`src/rtl/rally_tick_scheduler.sv`:
```
// Purpose : single-cycle game-tick enable that sequences one rally: serve delay, then
//           ticks whose period shortens as the rally accumulates hits.
// Latency : tick is registered, high the cycle after a RALLY period expiry; no backpressure,
//           pause freezes the period counter and remembers SERVE/RALLY.
//
// Ports:
//   clk_in                 system clock
//   rst                    synchronous active-high reset, priority over all inputs
//   difficultyButton1/2    difficulty {MSB,LSB}, sampled only when a serve is accepted
//   serve_start            pulse, starts a rally from IDLE
//   hit / miss             pulses, paddle contact / ball lost (RALLY only)
//   pause                  level, freezes SERVE/RALLY
//   tick                   one-cycle game-advance enable
//   state                  0=IDLE 1=SERVE 2=RALLY 3=PAUSED
//   level                  difficulty latched at serve
//   speed_step             speed-ups applied this rally (saturates at 15)
//   period                 current tick period in clk_in cycles
//
// Optional feature macro: RALLY_SPEEDUP_EN (defined -> hit-driven period shortening;
// undefined -> hit ignored, period fixed per rally, speed_step tied to 0).

module rally_tick_scheduler #(
   parameter int BASE_LOG2    = 26,
   parameter int SERVE_TICKS  = 3,
   parameter int SPEEDUP_HITS = 4,
   parameter int MIN_PERIOD   = 2 ** (BASE_LOG2 - 1),
   parameter int PW           = BASE_LOG2 + 4
) (
   input  logic          clk_in,
   input  logic          rst,
   input  logic          difficultyButton1,
   input  logic          difficultyButton2,
   input  logic          serve_start,
   input  logic          hit,
   input  logic          miss,
   input  logic          pause,
   output logic          tick,
   output logic [1:0]    state,
   output logic [1:0]    level,
   output logic [3:0]    speed_step,
   output logic [PW-1:0] period
);

   typedef enum logic [1:0] {
      IDLE   = 2'd0,
      SERVE  = 2'd1,
      RALLY  = 2'd2,
      PAUSED = 2'd3
   } stateT;

   localparam int SCW = (SERVE_TICKS > 1) ? $clog2(SERVE_TICKS + 1) : 1;

   stateT         stateQ, stateNext;
   stateT         prevState, prevStateNext;
   logic [PW-1:0] counter, counterNext;
   logic [PW-1:0] periodNext;
   logic [PW-1:0] levelPeriod;
   logic [1:0]    levelNext;
   logic [1:0]    buttonLevel;
   logic [SCW-1:0] serveCount, serveCountNext;
   logic          tickNext;
   logic          expiry;
   logic          lastServeTick;

   assign state       = stateQ;
   assign buttonLevel = {difficultyButton1, difficultyButton2};
   assign levelPeriod = PW'(1) << (BASE_LOG2 + int'(buttonLevel));

   // ">=" rather than "==": after a speed-up shrinks the period the counter may
   // already be past the new end, and must expire at once instead of wrapping.
   assign expiry = ((stateQ == SERVE) || (stateQ == RALLY)) &&
                   (counter >= (period - PW'(1)));

   assign lastServeTick = (serveCount == SCW'(SERVE_TICKS - 1));

`ifdef RALLY_SPEEDUP_EN
   localparam int HCW = (SPEEDUP_HITS > 1) ? $clog2(SPEEDUP_HITS + 1) : 1;
   localparam logic [PW-1:0] MIN_P = PW'(MIN_PERIOD);

   logic [HCW-1:0] hitCount, hitCountNext;
   logic [3:0]     speedStep, speedStepNext;
   logic [PW-1:0]  reducedPeriod;
   logic [PW-1:0]  shrunkPeriod;

   // period - period/8 (truncating), clamped at the floor
   assign reducedPeriod = period - (period >> 3);
   assign shrunkPeriod  = (reducedPeriod < MIN_P) ? MIN_P : reducedPeriod;
   assign speed_step    = speedStep;
`else
   // Speed-up disabled: hit and the speed-up parameters have no effect.
   localparam int unusedSpeedupParams = MIN_PERIOD + SPEEDUP_HITS;
   logic unusedHit;
   assign unusedHit  = hit;
   assign speed_step = 4'd0;
`endif

   // ---------------------------------------------------------------- state register
   always_ff @(posedge clk_in) begin
      if (rst) begin
         stateQ <= IDLE;
      end else begin
         stateQ <= stateNext;
      end
   end

   // ---------------------------------------------------------------- next state
   always_comb begin
      stateNext = stateQ;
      case (stateQ)
         IDLE: begin
            if (serve_start) stateNext = SERVE;
         end
         SERVE: begin
            if (pause)                        stateNext = PAUSED;
            else if (expiry && lastServeTick) stateNext = RALLY;
         end
         RALLY: begin
            // pause beats miss, miss beats hit
            if (pause)     stateNext = PAUSED;
            else if (miss) stateNext = IDLE;
         end
         PAUSED: begin
            if (!pause) stateNext = prevState;
         end
         default: stateNext = IDLE;
      endcase
   end

   // ---------------------------------------------------------------- outputs / datapath
   always_comb begin
      counterNext    = counter;
      tickNext       = 1'b0;
      serveCountNext = serveCount;
      levelNext      = level;
      periodNext     = period;
      prevStateNext  = prevState;
`ifdef RALLY_SPEEDUP_EN
      hitCountNext   = hitCount;
      speedStepNext  = speedStep;
`endif
      case (stateQ)
         IDLE: begin
            counterNext = '0;
            if (serve_start) begin
               levelNext      = buttonLevel;
               periodNext     = levelPeriod;
               serveCountNext = '0;
`ifdef RALLY_SPEEDUP_EN
               hitCountNext   = '0;
               speedStepNext  = 4'd0;
`endif
            end
         end
         SERVE: begin
            if (pause) begin
               prevStateNext = SERVE;
            end else if (expiry) begin
               counterNext    = '0;
               serveCountNext = serveCount + SCW'(1);
            end else begin
               counterNext = counter + PW'(1);
            end
         end
         RALLY: begin
            if (pause) begin
               // Expiry not consumed: it fires after resume with the counter intact.
               prevStateNext = RALLY;
            end else if (miss) begin
               counterNext = '0;
            end else begin
               tickNext    = expiry;
               counterNext = expiry ? '0 : counter + PW'(1);
`ifdef RALLY_SPEEDUP_EN
               if (hit) begin
                  if (hitCount == HCW'(SPEEDUP_HITS - 1)) begin
                     hitCountNext  = '0;
                     periodNext    = shrunkPeriod;
                     speedStepNext = (speedStep == 4'd15) ? 4'd15 : speedStep + 4'd1;
                  end else begin
                     hitCountNext = hitCount + HCW'(1);
                  end
               end
`endif
            end
         end
         PAUSED: begin
            // everything frozen; stateNext handles the return
         end
         default: begin
            counterNext = '0;
         end
      endcase
   end

   always_ff @(posedge clk_in) begin
      if (rst) begin
         counter    <= '0;
         tick       <= 1'b0;
         serveCount <= '0;
         level      <= 2'd0;
         period     <= PW'(1) << BASE_LOG2;
         prevState  <= IDLE;
`ifdef RALLY_SPEEDUP_EN
         hitCount   <= '0;
         speedStep  <= 4'd0;
`endif
      end else begin
         counter    <= counterNext;
         tick       <= tickNext;
         serveCount <= serveCountNext;
         level      <= levelNext;
         period     <= periodNext;
         prevState  <= prevStateNext;
`ifdef RALLY_SPEEDUP_EN
         hitCount   <= hitCountNext;
         speedStep  <= speedStepNext;
`endif
      end
   end

endmodule
```
`config.mk`:
```
export PLATFORM = ihp-sg13g2
export DESIGN_NAME = rally_tick_scheduler
export DESIGN_NICKNAME = d
export VERILOG_FILES = /design/src/rtl/rally_tick_scheduler.sv
export SDC_FILE = /design/constraint.sdc
export NUM_CORES = 1
export LEC_CHECK = 0
export BUFFER_PORTS_ARGS = -buffer_cell sg13g2_buf_2
export CAP_MARGIN = 25
export CORE_MARGIN = 20
export CORE_UTILIZATION = 58
export DETAILED_ROUTE_END_ITERATION = 10
export GPL_TIMING_DRIVEN = 0
export PLACE_DENSITY_LB_ADDON = 0.25
export REMOVE_ABC_BUFFERS = 1
export SLEW_MARGIN = 30
export SYNTH_ARGS = -nofsm -noshare
export SYNTH_HDL_FRONTEND = slang
export SYNTH_SLANG_ARGS = --single-unit
```
`constraint.sdc`:
```
create_clock -name clk_in -period 1.7 [get_ports clk_in]
set_input_delay 0.34 -clock clk_in [delete_from_list [all_inputs] [get_ports clk_in]]
set_output_delay 0.34 -clock clk_in [all_outputs]
set_load 0.05 [all_outputs]
```
# ---- After elaboration in Yosys (flattened, before gate mapping)
# Cells that the tools add are included.
dict set report word_totals {
  latch_bits 0
  ramBits 0
  mem_bits_ro 0
  output_inout_bits 39
  elab_cells 59
  n_memories 0
  input_bits 8
  reg_bits 69
}
dict set report op_classes {
  n_shift 1
  bitwise_logic 1
  n_reduce_logical 13
  n_div 0
  n_mul 0
  addsub 4
  n_eq_ne 13
  magnitude_cmp 1
  muxes 19
}
# operator count
set op_table {}
lappend op_table {{2-to-1 mux 30 bit} 4}
lappend op_table {{one-hot mux 30 bit (3 select lines)} 1}
lappend op_table {{adder 30 x 1 -> 30 bit, second input constant} 1}
lappend op_table {{>= comparator 30 bit} 1}
lappend op_table {{<< shifter 1 x 6 -> 30 bit, first input constant} 1}
lappend op_table {{subtractor 30 x 1 -> 30 bit, second input constant} 1}
lappend op_table {{2-to-1 mux 2 bit} 11}
lappend op_table {{inequality test 2 bit, second input constant} 7}
lappend op_table {{one-hot mux 2 bit (2 select lines)} 2}
lappend op_table {{one-hot mux 2 bit (4 select lines)} 1}
lappend op_table {{AND reduction 4 bit} 2}
lappend op_table {{adder 5 x 2 -> 6 bit, first input constant} 1}
lappend op_table {{== test 2 bit, second input constant} 3}
lappend op_table {{AND reduction 3 bit} 2}
lappend op_table {{nonzero test 2 bit} 2}
lappend op_table {{OR reduction 4 bit} 1}
lappend op_table {{inequality test 3 x 2 -> 1 bit, second input constant} 1}
lappend op_table {{inequality test 3 bit, second input constant} 1}
lappend op_table {{nonzero test 3 bit} 1}
lappend op_table {{adder 2 x 1 -> 2 bit, second input constant} 1}
lappend op_table {{== test 2 x 1 -> 1 bit, second input constant} 1}
lappend op_table {{logical AND 1 bit} 2}
lappend op_table {{zero test 2 bit} 1}
lappend op_table {{AND reduction 2 bit} 1}
lappend op_table {{2 further kinds} 2}

# ---- Depth between registers and ports, before layout
# Gate-level depths: netlist of run 1.
dict set report depth {
  ltp_word 7
  ltp_mapped 9
}

# ---- Least setup slack after synthesis of run 1
# No wires, ideal clock.
dict set report synth_path {
  path_kind {register -> register}
  from {reg period[26]}
  to {reg counter[26]}
  period_less_slack_ns 1.583
  path_stages_with_launch 9
  arrival_time_ns 1.466
  setup_slack_ns 0.117
  path_cell_list {dfrbpq_1 -> buf_4 -> nor3_1 -> xnor2_1 -> nor4_1 -> a21oi_2 -> buf_4 -> nor4_1 -> a21o_1}
}
dict set report synth_between {
  elab_chain_len 7
  word_cells_on_any_way 8
  cone_classes {1 x add/sub; 1 x order compare; 5 x mux; 1 x reduce/logical}
}
# item line_no
set synth_rtl {}
lappend synth_rtl {{start, declared} 41} ;# output logic [PW-1:0] period
lappend synth_rtl {{start signal, assigned} 201} ;# period <= PW'(1) << BASE_LOG2;
lappend synth_rtl {{start signal, assigned} 212} ;# period <= periodNext;
lappend synth_rtl {{subtractor 30 x 1 -> 30 bit *} 72} ;# (counter >= (period - PW'(1)));
lappend synth_rtl {{>= comparator 30 bit *} 72}
lappend synth_rtl {{logical AND 1 bit *} 71} ;# assign expiry = ((stateQ == SERVE) || (stateQ == RALLY)) &&
lappend synth_rtl {{2-to-1 mux 30 bit *} {157, 172}}
lappend synth_rtl {{2-to-1 mux 30 bit} 168} ;# end else if (miss) begin
lappend synth_rtl {{2-to-1 mux 30 bit} 165} ;# if (pause) begin
lappend synth_rtl {{one-hot mux 30 bit (3 select lines) *} 141} ;# case (stateQ)
lappend synth_rtl {{end signal, assigned} 208} ;# counter <= counterNext;
lappend synth_rtl {{end, declared} 55} ;# logic [PW-1:0] counter, counterNext;
# Every way passes the cells marked *; elsewhere a longest branch is shown, timed or not. The select of a mux whose other input is x is not followed.
# A chain may end at the register's enable or synchronous reset.

# ---- Worst setup path in the final report of run 1
dict set report layout_path {
  from {reg counter[11]}
  to {reg counter[19]}
}
dict set report layout_between {
  elab_chain_len 6
  word_cells_on_any_way 8
  cone_classes {1 x add/sub; 1 x order compare; 5 x mux; 1 x reduce/logical}
}
# item line_no
set layout_rtl {}
lappend layout_rtl {{>= comparator 30 bit} 72}
lappend layout_rtl {{logical AND 1 bit} 71}
lappend layout_rtl {{2-to-1 mux 30 bit *} {157, 172}}
lappend layout_rtl {{2-to-1 mux 30 bit} 168}
lappend layout_rtl {{2-to-1 mux 30 bit} 165}
lappend layout_rtl {{one-hot mux 30 bit (3 select lines) *} 141}
# Marked as above.

==> results.py, run 1 <==
metrics = {
    "run_status": {
        "status": "complete, no violations",
    },
    "worst_hold_path": {
        "hold_start": "level[0]",
        "min_path_cells": 2,
        "hold_end": "level[0]",
        "hold_class": "register to register",
    },
    "synthesis": {
        "ys_ff_latch": 43,
        "synthDominantCellAreaShare_pct": 40.24,
        "yosys_warnings": 1,
        "synth_ff_type": "dfrbpq_1",
        "yosysTopAreaCell": "dfrbpq_1",
        "syn_area_um2": 5235,
        "synth.avg_cell_area_um2": 14.11,
        "netlist_top_cells_count": "dfrbpq_1, nand2_1, buf_1",
        "synthTopCellsByArea": "dfrbpq_1, nand2_1, o21ai_1",
        "yosysUniqueCellTypes": 36,
        "synth_most_common_cell": "dfrbpq_1",
        "synthCells": 371,
        "ys_seq_area_share_pct": 40.24,
    },
    "pwr": {
        "ir_drop_v": 0.006573,
        "internal_power_mw": 1.982,
        "leakage_nw": 174.5,
        "comb_power_share_pct": 31.3,
        "switching_share_pct": 30.42,
        "power_frac_seq_pct": 52.8,
        "p_per_area_nw_per_um2": 460.1,
        "power_mw": 2.849,
        "switchingPower_mw": 0.8667,
        "clkPwrFrac_pct": 15.9,
    },
    "flow_run": {
        "maxCapViolCount": 0,
    },
    "floorplanning": {
        "die_w_um": 135,
        "die_h_um": 135,
        "initial_core_util_pct": 61.02,
        "pin_count": 47,
        "core_area_um2": 8578,
        "tapCellCount": 0,
        "num_rows": 24,
        "dieArea_um2": 18230,
    },
    "route": {
        "vias_per_cell": 6.057,
        "drcViolationCount": 0,
        "ant_nets": 0,
        "vias": 2889,
        "route.final.wire_length_um": 11040,
        "routedWlPerCell_um": 23.14,
        "drt_first_pass_iters": 5,
        "drtIter0Drc": 320,
    },
    "worst_setup_path": {
        "cp.required_ps": 1820,
        "cp-start-kind": "register",
        "rrSetupSlack_ps": 40,
        "crit_top_cell": "o21ai_1",
        "timing.rr.end": "counter[19]",
        "cp_slowest_cell": "and4_1",
        "max_stage_delay_ps": 240,
        "worstRegToRegCells": 10,
        "crit_path_end_kind": "register",
        "cp.arrival_ps": 1780,
        "cp_max_fo": 6,
        "crit_type": "register to register",
        "crit_chain": "nand4_1, buf_2, nor4_2, and4_1, o21ai_1, a21oi_2, buf_8, buf_1, o21ai_1, mux2_1",
        "r2r_start": "counter[11]",
    },
    "sta": {
        "finalMaxSlewViolations": 0,
        "clock_skew_ps": 5.171,
        "clock.fmax_mhz": 601.3,
        "fin_crit_sh_pct": 97.83,
        "grt_setup_unrepaired": "yes",
        "worst_pin_slew_ps": 297.3,
        "finalHoldViolCount": 0,
        "max_slew_margin_pct": 88.14,
        "setup_viol": 0,
        "period_needed_ps": 1663,
        "setup_tns_ps": 0,
        "drv_fanout": 0,
    },
    "global_routing": {
        "grt_max_degree": 9,
        "grt_pass1_vias": 2671,
        "track_usage_pct": 8.142,
        "grt_first_pass_wirelength_um": 16500,
        "antenna_found_initial": 0,
        "grt_overflow": 0,
    },
    "layout": {
        "nets": 482,
        "fin_util_pct": 72.17,
        "syn_to_final_growth_pct": 18.27,
        "multi_input_area_um2": 2702,
        "fillCellCount": 409,
        "layout-drive-gt1-share_pct": 11.74,
        "register_area_um2": 2117,
        "n_antenna_cell": 0,
    },
    "cts": {
        "cts_tree": "done",
        "cts_buffers": 9,
        "cts.sinks": 43,
        "clkTransAtPathRegs_ps": 50,
        "htree_levels": 3,
        "insertion_delay_ps": 230,
        "holdBufCountCts": 0,
        "cts-root-buf": "buf_4",
        "clock_path_buffers": 2,
    },
    "placed_design": {
        "port_buffers": 15,
        "hpwl_um": 7791,
        "globalplace.congestion": 0.5333,
    },
}
[worst max path at each step]
stage / start / to / slack [ps] / cells after the start
floorplan: period[26] / counter[19] / 50 / 7
global placement: counter[15] / counter[26] / -120 / 7
detailed placement: rst / counter[19] / -430 / 12
CTS: counter[17] / counter[17] / 10 / 9
global route: state[1] / counter[0] / -60 / 13
finish: counter[11] / counter[19] / 40 / 10
[per-stage QoR]
stage               instance area, µm²  setup slack (ps)  hold WS (ps)  std cells
finish                            6191             36.95         309.4        477
global route                      6191            -62.22         307.1        477
CTS                               5978             12.79         301.2        462
detailed placement                5677            -432.9         295.4        436
global placement                  5503            -123.9         291.6        412
floorplan                         5367             46.01         275.0        397
[cells by family after synthesis]
| group | Yosys count | share of synthesized area, % |
|---|---|---|
| and+or+nand+nor | 172 | 32.03 |
| AOI/OAI and AO/OA | 83 | 16.25 |
| buffers and inverters | 65 | 9.394 |
| DFF | 43 | 40.24 |
| xor gates and xnor gates | 4 | 1.109 |
| muxes | 2 | 0.6933 |
| other | 2 | 0.2773 |
[cells in the final DEF, fill, tap and decap left out, drive strengths merged, types with 5 or more instances in the layout]
cell / count
nand4: 11
nand3: 21
a22oi: 5
dfrbpq: 43
and3: 6
nor4: 17
tielo: 30
nor3: 11
nand2: 42
o21ai: 32
and2: 11
or4: 5
a21oi: 25
a21o: 18
inv: 25
buf: 75
nand2b: 8
tiehi: 43
nor2b: 10
or2: 7
or3: 9
nor2: 9
[final cells by class]
cell class              count  share of cell area, %
clock buffers               9                  2.110
clock inverters             5                 0.4396
multi-input cells         261                  43.64
tie cells                  73                  8.558
inverters                  20                  1.759
flip-flops and latches     43                  34.20
repair buffers             66                  9.291
[registers in the layout (all words and copies together) (netlist names)]
signal and count:
state 2, counter 30, serveCount 2, tick 1, level 2, prevState 2, period 4
[critical path: cells and delay by family, from the launching register on]
| kind | cells | cell delay (ps) |
|---|---|---|
| flops | 1 | 220 |
| mux | 1 | 130 |
| buf+inv | 3 | 310 |
| compound gates | 3 | 330 |
| simple gates | 3 | 560 |
[metal layers]
layer	vias up	share of wire, %	routed length, µm	track usage [%]
Metal2	1276	50	5508	21.64
Metal4	5	8.9	987	0.5247
Metal3	165	41	4516	11.72
Metal1	1443	-	-	-
Metal5	-	0.22	24	0
[power groups by stage]
| stage | clock network, mW | logic, mW | registers, mW |
|---|---|---|---|
| 3_5_place_dp | 0 | 0.733 | 1.51 |
| 6_report | 0.453 | 0.892 | 1.50 |
| 3_3_place_gp | 0 | 0.629 | 1.54 |
| 2_1_floorplan | 0 | 0.433 | 1.59 |
| 4_1_cts | 0.461 | 0.795 | 1.50 |
| 5_1_grt | 0.506 | 0.979 | 1.51 |
[what timing repair did]
item / CTS / global route
resized for setup: 14 / 17
pin swaps: 8 / 11
setup endpoints to repair: 25 / 25
setup buffers: 14 / 19
Note: power is estimated with default switching activity, not from simulation.
==> run 2: changes to the inputs <==
--- a/config.mk
+++ b/config.mk
@@ -7,7 +7,6 @@
 export LEC_CHECK = 0
 export BUFFER_PORTS_ARGS = -buffer_cell sg13g2_buf_2
 export CAP_MARGIN = 25
-export CORE_MARGIN = 20
 export CORE_UTILIZATION = 58
 export DETAILED_ROUTE_END_ITERATION = 10
 export GPL_TIMING_DRIVEN = 0
==> run 2 against run 1 <==
Net effect: hold slack lost 8.6 ps; sequential power about the same; register-to-register slack about the same; first-iteration DRC count shrank 20%; sequential cell count is the same; critical endpoint unchanged; largest power group unchanged; highest routed layer is now Metal4.
==> results.py, run 2 (synthesis gave the netlist of run 1 again) <==
metrics = {
    "route": {
        "metal4WireLength_um": 650,
        "drt_first_pass_iters": 4,
        "vias": 2794,
        "vias_per_cell": 5.895,
        "routedWlPerCell_um": 21.92,
        "drcViolationCount": 0,
        "route.final.wire_length_um": 10390,
        "metal3WireLength_um": 4257,
        "drtIter0Drc": 257,
        "ant_nets": 0,
        "metal2_length_um": 5479,
    },
    "floorplanning": {
        "initial_core_util_pct": 61.02,
        "num_rows": 24,
        "die_h_um": 130,
        "tapCellCount": 0,
        "pin_count": 47,
        "die_w_um": 130,
        "core_area_um2": 8578,
        "dieArea_um2": 16900,
    },
    "placed_design": {
        "pre_cts_ws_ps": -211.0,
        "port_buffers": 15,
        "globalplace.congestion": 0.5037,
        "hpwl_um": 7415,
    },
    "pwr": {
        "ir_drop_v": 0.004133,
        "p_per_area_nw_per_um2": 454.8,
        "leakage_nw": 174.5,
    },
    "layout": {
        "regMostFlops": "counter",
        "layout-drive-gt1-share_pct": 12.03,
        "syn_to_final_growth_pct": 17.54,
        "nets": 479,
        "n_antenna_cell": 0,
        "final_common_cell": "tiehi",
        "largest_register_ffs": 30,
        "final_cell_mix": "tiehi, nand2_1, dfrbpq_1",
        "fin_util_pct": 71.72,
        "reg_top3": "counter: 30 flops, period: 4 flops",
    },
    "global_routing": {
        "grt_overflow": 0,
        "grt_pass1_vias": 2724,
        "grt_first_pass_wirelength_um": 16030,
        "track_usage_pct": 8.112,
        "antenna_found_initial": 0,
        "grt_max_degree": 9,
    },
    "flow_run": {
        "maxCapViolCount": 0,
    },
    "cts": {
        "holdBufCountCts": 0,
        "cts.sinks": 43,
        "cts_tree": "done",
        "clkTransAtPathRegs_ps": 50,
        "htree_levels": 3,
        "insertion_delay_ps": 240,
        "cts_buffers": 9,
        "clock_path_buffers": 2,
        "cts-root-buf": "buf_4",
    },
    "worst_setup_path": {
        "crit_chain": "buf_2, nor4_1, nor4_2, and4_1, buf_2, nor4_2, a21oi_2, buf_8, buf_4, nor4_1, mux2_1",
        "worstRegToRegCells": 11,
        "cp.arrival_ps": 1770,
        "crit_path_end_kind": "register",
        "path_buf_inv": 4,
        "cp-start-kind": "register",
        "max_stage_delay_ps": 210,
        "cp_max_fo": 8,
        "rrSetupSlack_ps": 50,
        "timing.rr.end": "counter[19]",
        "cp_slowest_cell": "nor4_1",
        "r2r_start": "period[26]",
        "cp.required_ps": 1820,
        "critPathTopFamily": "simple AND/OR/NAND/NOR gates",
        "crit_type": "register to register",
    },
    "worst_hold_path": {
        "min_path_cells": 2,
        "hold_class": "register to register",
        "hold_end": "level[0]",
        "hold_start": "level[0]",
    },
    "sta": {
        "period_needed_ps": 1654,
        "whs_ps": 300.8,
        "drv_fanout": 0,
        "setup_viol": 0,
        "finalHoldViolCount": 0,
        "grt_setup_unrepaired": "yes",
        "clock_skew_ps": 7.677,
        "clock.fmax_mhz": 604.6,
        "finalMaxSlewViolations": 0,
        "layout_setup_ws_ps": 46.08,
        "max_slew_margin_pct": 87.89,
        "worst_pin_slew_ps": 303.7,
        "fin_crit_sh_pct": 97.29,
    },
    "run_status": {
        "status": "complete, no violations",
    },
}
## run 2: cell count changes in the layout (fill, tap and decap cells not counted), sizes merged
cell  before  now
buf       75   72
## run 2: area by class of cell
class / instances / area, µm²
Multi-Input combinational cell: 261 / 2687
Fill cell: 422 / 2426
Sequential cell: 43 / 2116
Timing Repair Buffer: 63 / 553.4
Tie cell: 73 / 529.8
Clock buffer: 9 / 130.6
Inverter: 20 / 108.9
Clock inverter: 5 / 27.22
## run 2: what timing repair did
item                                    in CTS  in global routing
pin swaps                                    4                  9
setup buffers                                5                 19
gates resized for setup                      7                 24
endpoints found under the setup margin      18                 27
## run 2: per-stage QoR
stage / std cells / total power [mW] / setup TNS (ps) / cell area (µm²)
3_3_place_gp: 412 / 2.169 / -2679 / 5503
5_1_grt: 474 / 2.927 / -217.2 / 6153
4_1_cts: 455 / 2.703 / 0 / 5908
6_report: 474 / 2.798 / 0 / 6153
2_1_floorplan: 397 / 2.022 / 0 / 5367
3_5_place_dp: 436 / 2.239 / -2056 / 5677
## run 2: worst max path at each step
stage | start | to | slack, ps | depth (start not counted)
finish | period[26] | counter[19] | 50 | 11
detailed placement | period[26] | counter[19] | -210 | 9
global placement | counter[7] | counter[26] | -150 | 7
global route | counter[7] | counter[29] | -60 | 9
floorplan | period[26] | counter[19] | 50 | 7
CTS | counter[6] | counter[7] | 10 | 10
## run 2: tightest hold or removal path, cell delays in order (launching register included)
cell and delay (ps):
dfrbpq_1 180, nand2_1 30, a21oi_1 50
## run 2: layer usage
layer   track usage (%)  vias to the layer above  part of all wire [%]
Metal1                -                     1444                     -
Metal2            20.90                     1248                    53
Metal3            12.34                      102                    41
Metal4           0.3579                        0                   6.3
Metal5                0                        -                     0
## run 2: power breakdown
part           internal (mW)  switching, mW
combinational          0.296          0.561
clock                  0.203          0.240
sequential              1.46         0.0395
total                   1.96          0.840
==> run 3: changes to the inputs <==
--- a/config.mk
+++ b/config.mk
@@ -12,6 +12,7 @@
 export GPL_TIMING_DRIVEN = 0
 export PLACE_DENSITY_LB_ADDON = 0.25
 export REMOVE_ABC_BUFFERS = 1
+export SETUP_SLACK_MARGIN = 0.5
 export SLEW_MARGIN = 30
 export SYNTH_ARGS = -nofsm -noshare
 export SYNTH_HDL_FRONTEND = slang
==> run 3 against run 2 <==
Net effect: combinational power up 21%; via count up 9.4%; sequential power about the same; global-route usage up 0.57 points; sequential share of layout area down 2.4 points; final cell count up 6.8%; non-clock buffer count up 32; setup slack better by 32 ps; die area unchanged; register-to-register slack better by 30 ps; highest routed layer is now Metal5; total power up 7.0%; largest cell class unchanged; utilization up 6.3 points; critical path type unchanged.
==> results.py, run 3 (synthesis gave the netlist of run 1 again) <==
metrics = {
    "worst_setup_path": {
        "cp.arrival_ps": 1740,
        "path_buf_inv": 2,
        "r2r_start": "counter[17]",
        "max_stage_delay_ps": 230,
        "critPathTopFamily": "simple AND/OR/NAND/NOR gates",
        "crit_path_end_kind": "register",
        "cp_max_fo": 6,
        "crit_cells": 9,
        "crit_chain": "nand4_1, nor3_2, and4_1, o21ai_1, a21oi_2, buf_8, buf_8, o21ai_1, mux2_1",
        "crit_end": "counter[24]",
        "crit_type": "register to register",
        "cp_slowest_cell": "and4_1",
        "cp-start-kind": "register",
        "cp.required_ps": 1810,
        "timing.rr.end": "counter[24]",
        "worstRegToRegCells": 9,
        "critical_path.startpoint": "counter[17]",
        "rrSetupSlack_ps": 80,
    },
    "route": {
        "routed.top_layer": "Metal5",
        "metal4WireLength_um": 902,
        "vias": 3058,
        "routedWlPerCell_um": 22.93,
        "drtIter0Drc": 233,
        "ant_nets": 0,
        "vias_per_cell": 6.043,
        "drt_first_pass_iters": 4,
        "route.final.wire_length_um": 11600,
        "metal3WireLength_um": 4614,
        "drcViolationCount": 0,
        "metal2_length_um": 6037,
    },
    "layout": {
        "final_cell_mix": "buf_1, tiehi, nand2_1",
        "syn_to_final_growth_pct": 27.83,
        "n_antenna_cell": 0,
        "postLayoutCellArea_um2": 6692,
        "fin_util_pct": 78.00,
        "fin_cells": 506,
        "nets": 511,
        "layout-drive-gt1-share_pct": 19.96,
        "final_common_cell": "buf_1",
        "regMostFlops": "counter",
        "largest_register_ffs": 30,
        "reg_top3": "counter: 30 flops, period: 4 flops",
    },
    "floorplanning": {
        "tapCellCount": 0,
        "initial_core_util_pct": 61.02,
        "core_area_um2": 8578,
        "pin_count": 47,
        "die_w_um": 130,
        "die_h_um": 130,
        "num_rows": 24,
        "dieArea_um2": 16900,
    },
    "pwr": {
        "ir_drop_v": 0.006957,
        "comb_power_share_pct": 34.7,
        "leakage_nw": 158.5,
        "power_frac_seq_pct": 50.3,
        "clkPwrFrac_pct": 15.0,
        "internal_power_mw": 2.082,
        "p_per_area_nw_per_um2": 447.4,
        "switching_share_pct": 30.44,
        "switchingPower_mw": 0.9112,
    },
    "cts": {
        "insertion_delay_ps": 240,
        "cts-root-buf": "buf_4",
        "cts.sinks": 43,
        "clkTransAtPathRegs_ps": 50,
        "cts_buffers": 9,
        "htree_levels": 3,
        "holdBufCountCts": 0,
        "clock_path_buffers": 2,
        "cts_tree": "done",
    },
    "sta": {
        "drv_fanout": 0,
        "max_slew_margin_pct": 89.17,
        "clock_skew_ps": 7.201,
        "finalHoldViolCount": 0,
        "finalMaxSlewViolations": 0,
        "setup_tns_ps": 0,
        "clock.fmax_mhz": 616.4,
        "fin_crit_sh_pct": 95.44,
        "worst_pin_slew_ps": 271.5,
        "grt_setup_unrepaired": "yes",
        "whs_ps": 301.2,
        "setup_viol": 0,
        "period_needed_ps": 1622,
    },
    "global_routing": {
        "grt_max_degree": 9,
        "track_usage_pct": 8.685,
        "grt_overflow": 0,
        "grt_first_pass_wirelength_um": 17090,
        "grt_pass1_vias": 2820,
        "antenna_found_initial": 0,
    },
    "flow_run": {
        "maxCapViolCount": 0,
    },
    "placed_design": {
        "place_area_um2": 5677,
        "hpwl_um": 7415,
        "post-place-cells": 436,
        "globalplace.congestion": 0.5037,
        "port_buffers": 15,
    },
    "run_status": {
        "status": "complete, no violations",
    },
    "worst_hold_path": {
        "hold_class": "register to register",
    },
}
-- run 3: changes by cell type in the layout (fill, tap and decap cells not counted), sizes merged --
cell	delta
buf	+32
-- run 3: timing repair --
action / 4_1_cts / 5_1_grt
setup endpoints to repair: 35 / 35
cloned: 0 / 0
setup buffers: 27 / 29
gates resized for setup: 53 / 31
pin swaps: 22 / 27
-- run 3: routing by layer --
metal / GRT usage, % / up-vias
Metal5: 0 / -
Metal4: 0.3579 / 5
Metal3: 12.52 / 153
Metal2: 23.32 / 1391
Metal1: - / 1509
-- run 3: tightest hold or removal path, delay by kind of cell, from the launching register on --
kind / cells / cell delay [ps]
flip-flops: 1 / 180
AO/OA/AOI/OAI: 1 / 50
AND/OR/NAND/NOR: 1 / 30
-- run 3: final cells by class --
cell class                      count  area (µm²)
Timing Repair Buffer               95       947.1
Clock buffer                        9       130.6
Multi-Input combinational cell    261        2807
Clock inverter                      5       27.22
Tie cell                           73       529.8
Fill cell                         359        1887
Inverter                           20       108.9
Sequential cell                    43        2141
-- run 3: stage by stage --
step,setup WS (ps),total power [mW]
after CTS,160.7,2.878
after detailed placement,-211.0,2.239
final,77.59,2.994
after global routing,15.69,3.116
after global placement,-152.2,2.169
after floorplan,46.01,2.022
-- run 3: how the worst min path moves through the flow --
stage / start / endpoint / cells past startpoint
finish: level[0] / level[0] / 2
CTS: difficultyButton1 / period[29] / 3
detailed placement: level[0] / level[0] / 2
global placement: level[1] / level[1] / 2
global route: difficultyButton1 / level[1] / 3
floorplan: serveCount[1] / serveCount[1] / 2
-- run 3: power groups by stage --
stage	registers (mW)	logic, mW	clock network (mW)
after floorplan	1.59	0.433	0
after global placement	1.54	0.627	0
after detailed placement	1.51	0.728	0
after CTS	1.50	0.921	0.460
after global routing	1.51	1.11	0.491
final	1.51	1.04	0.450
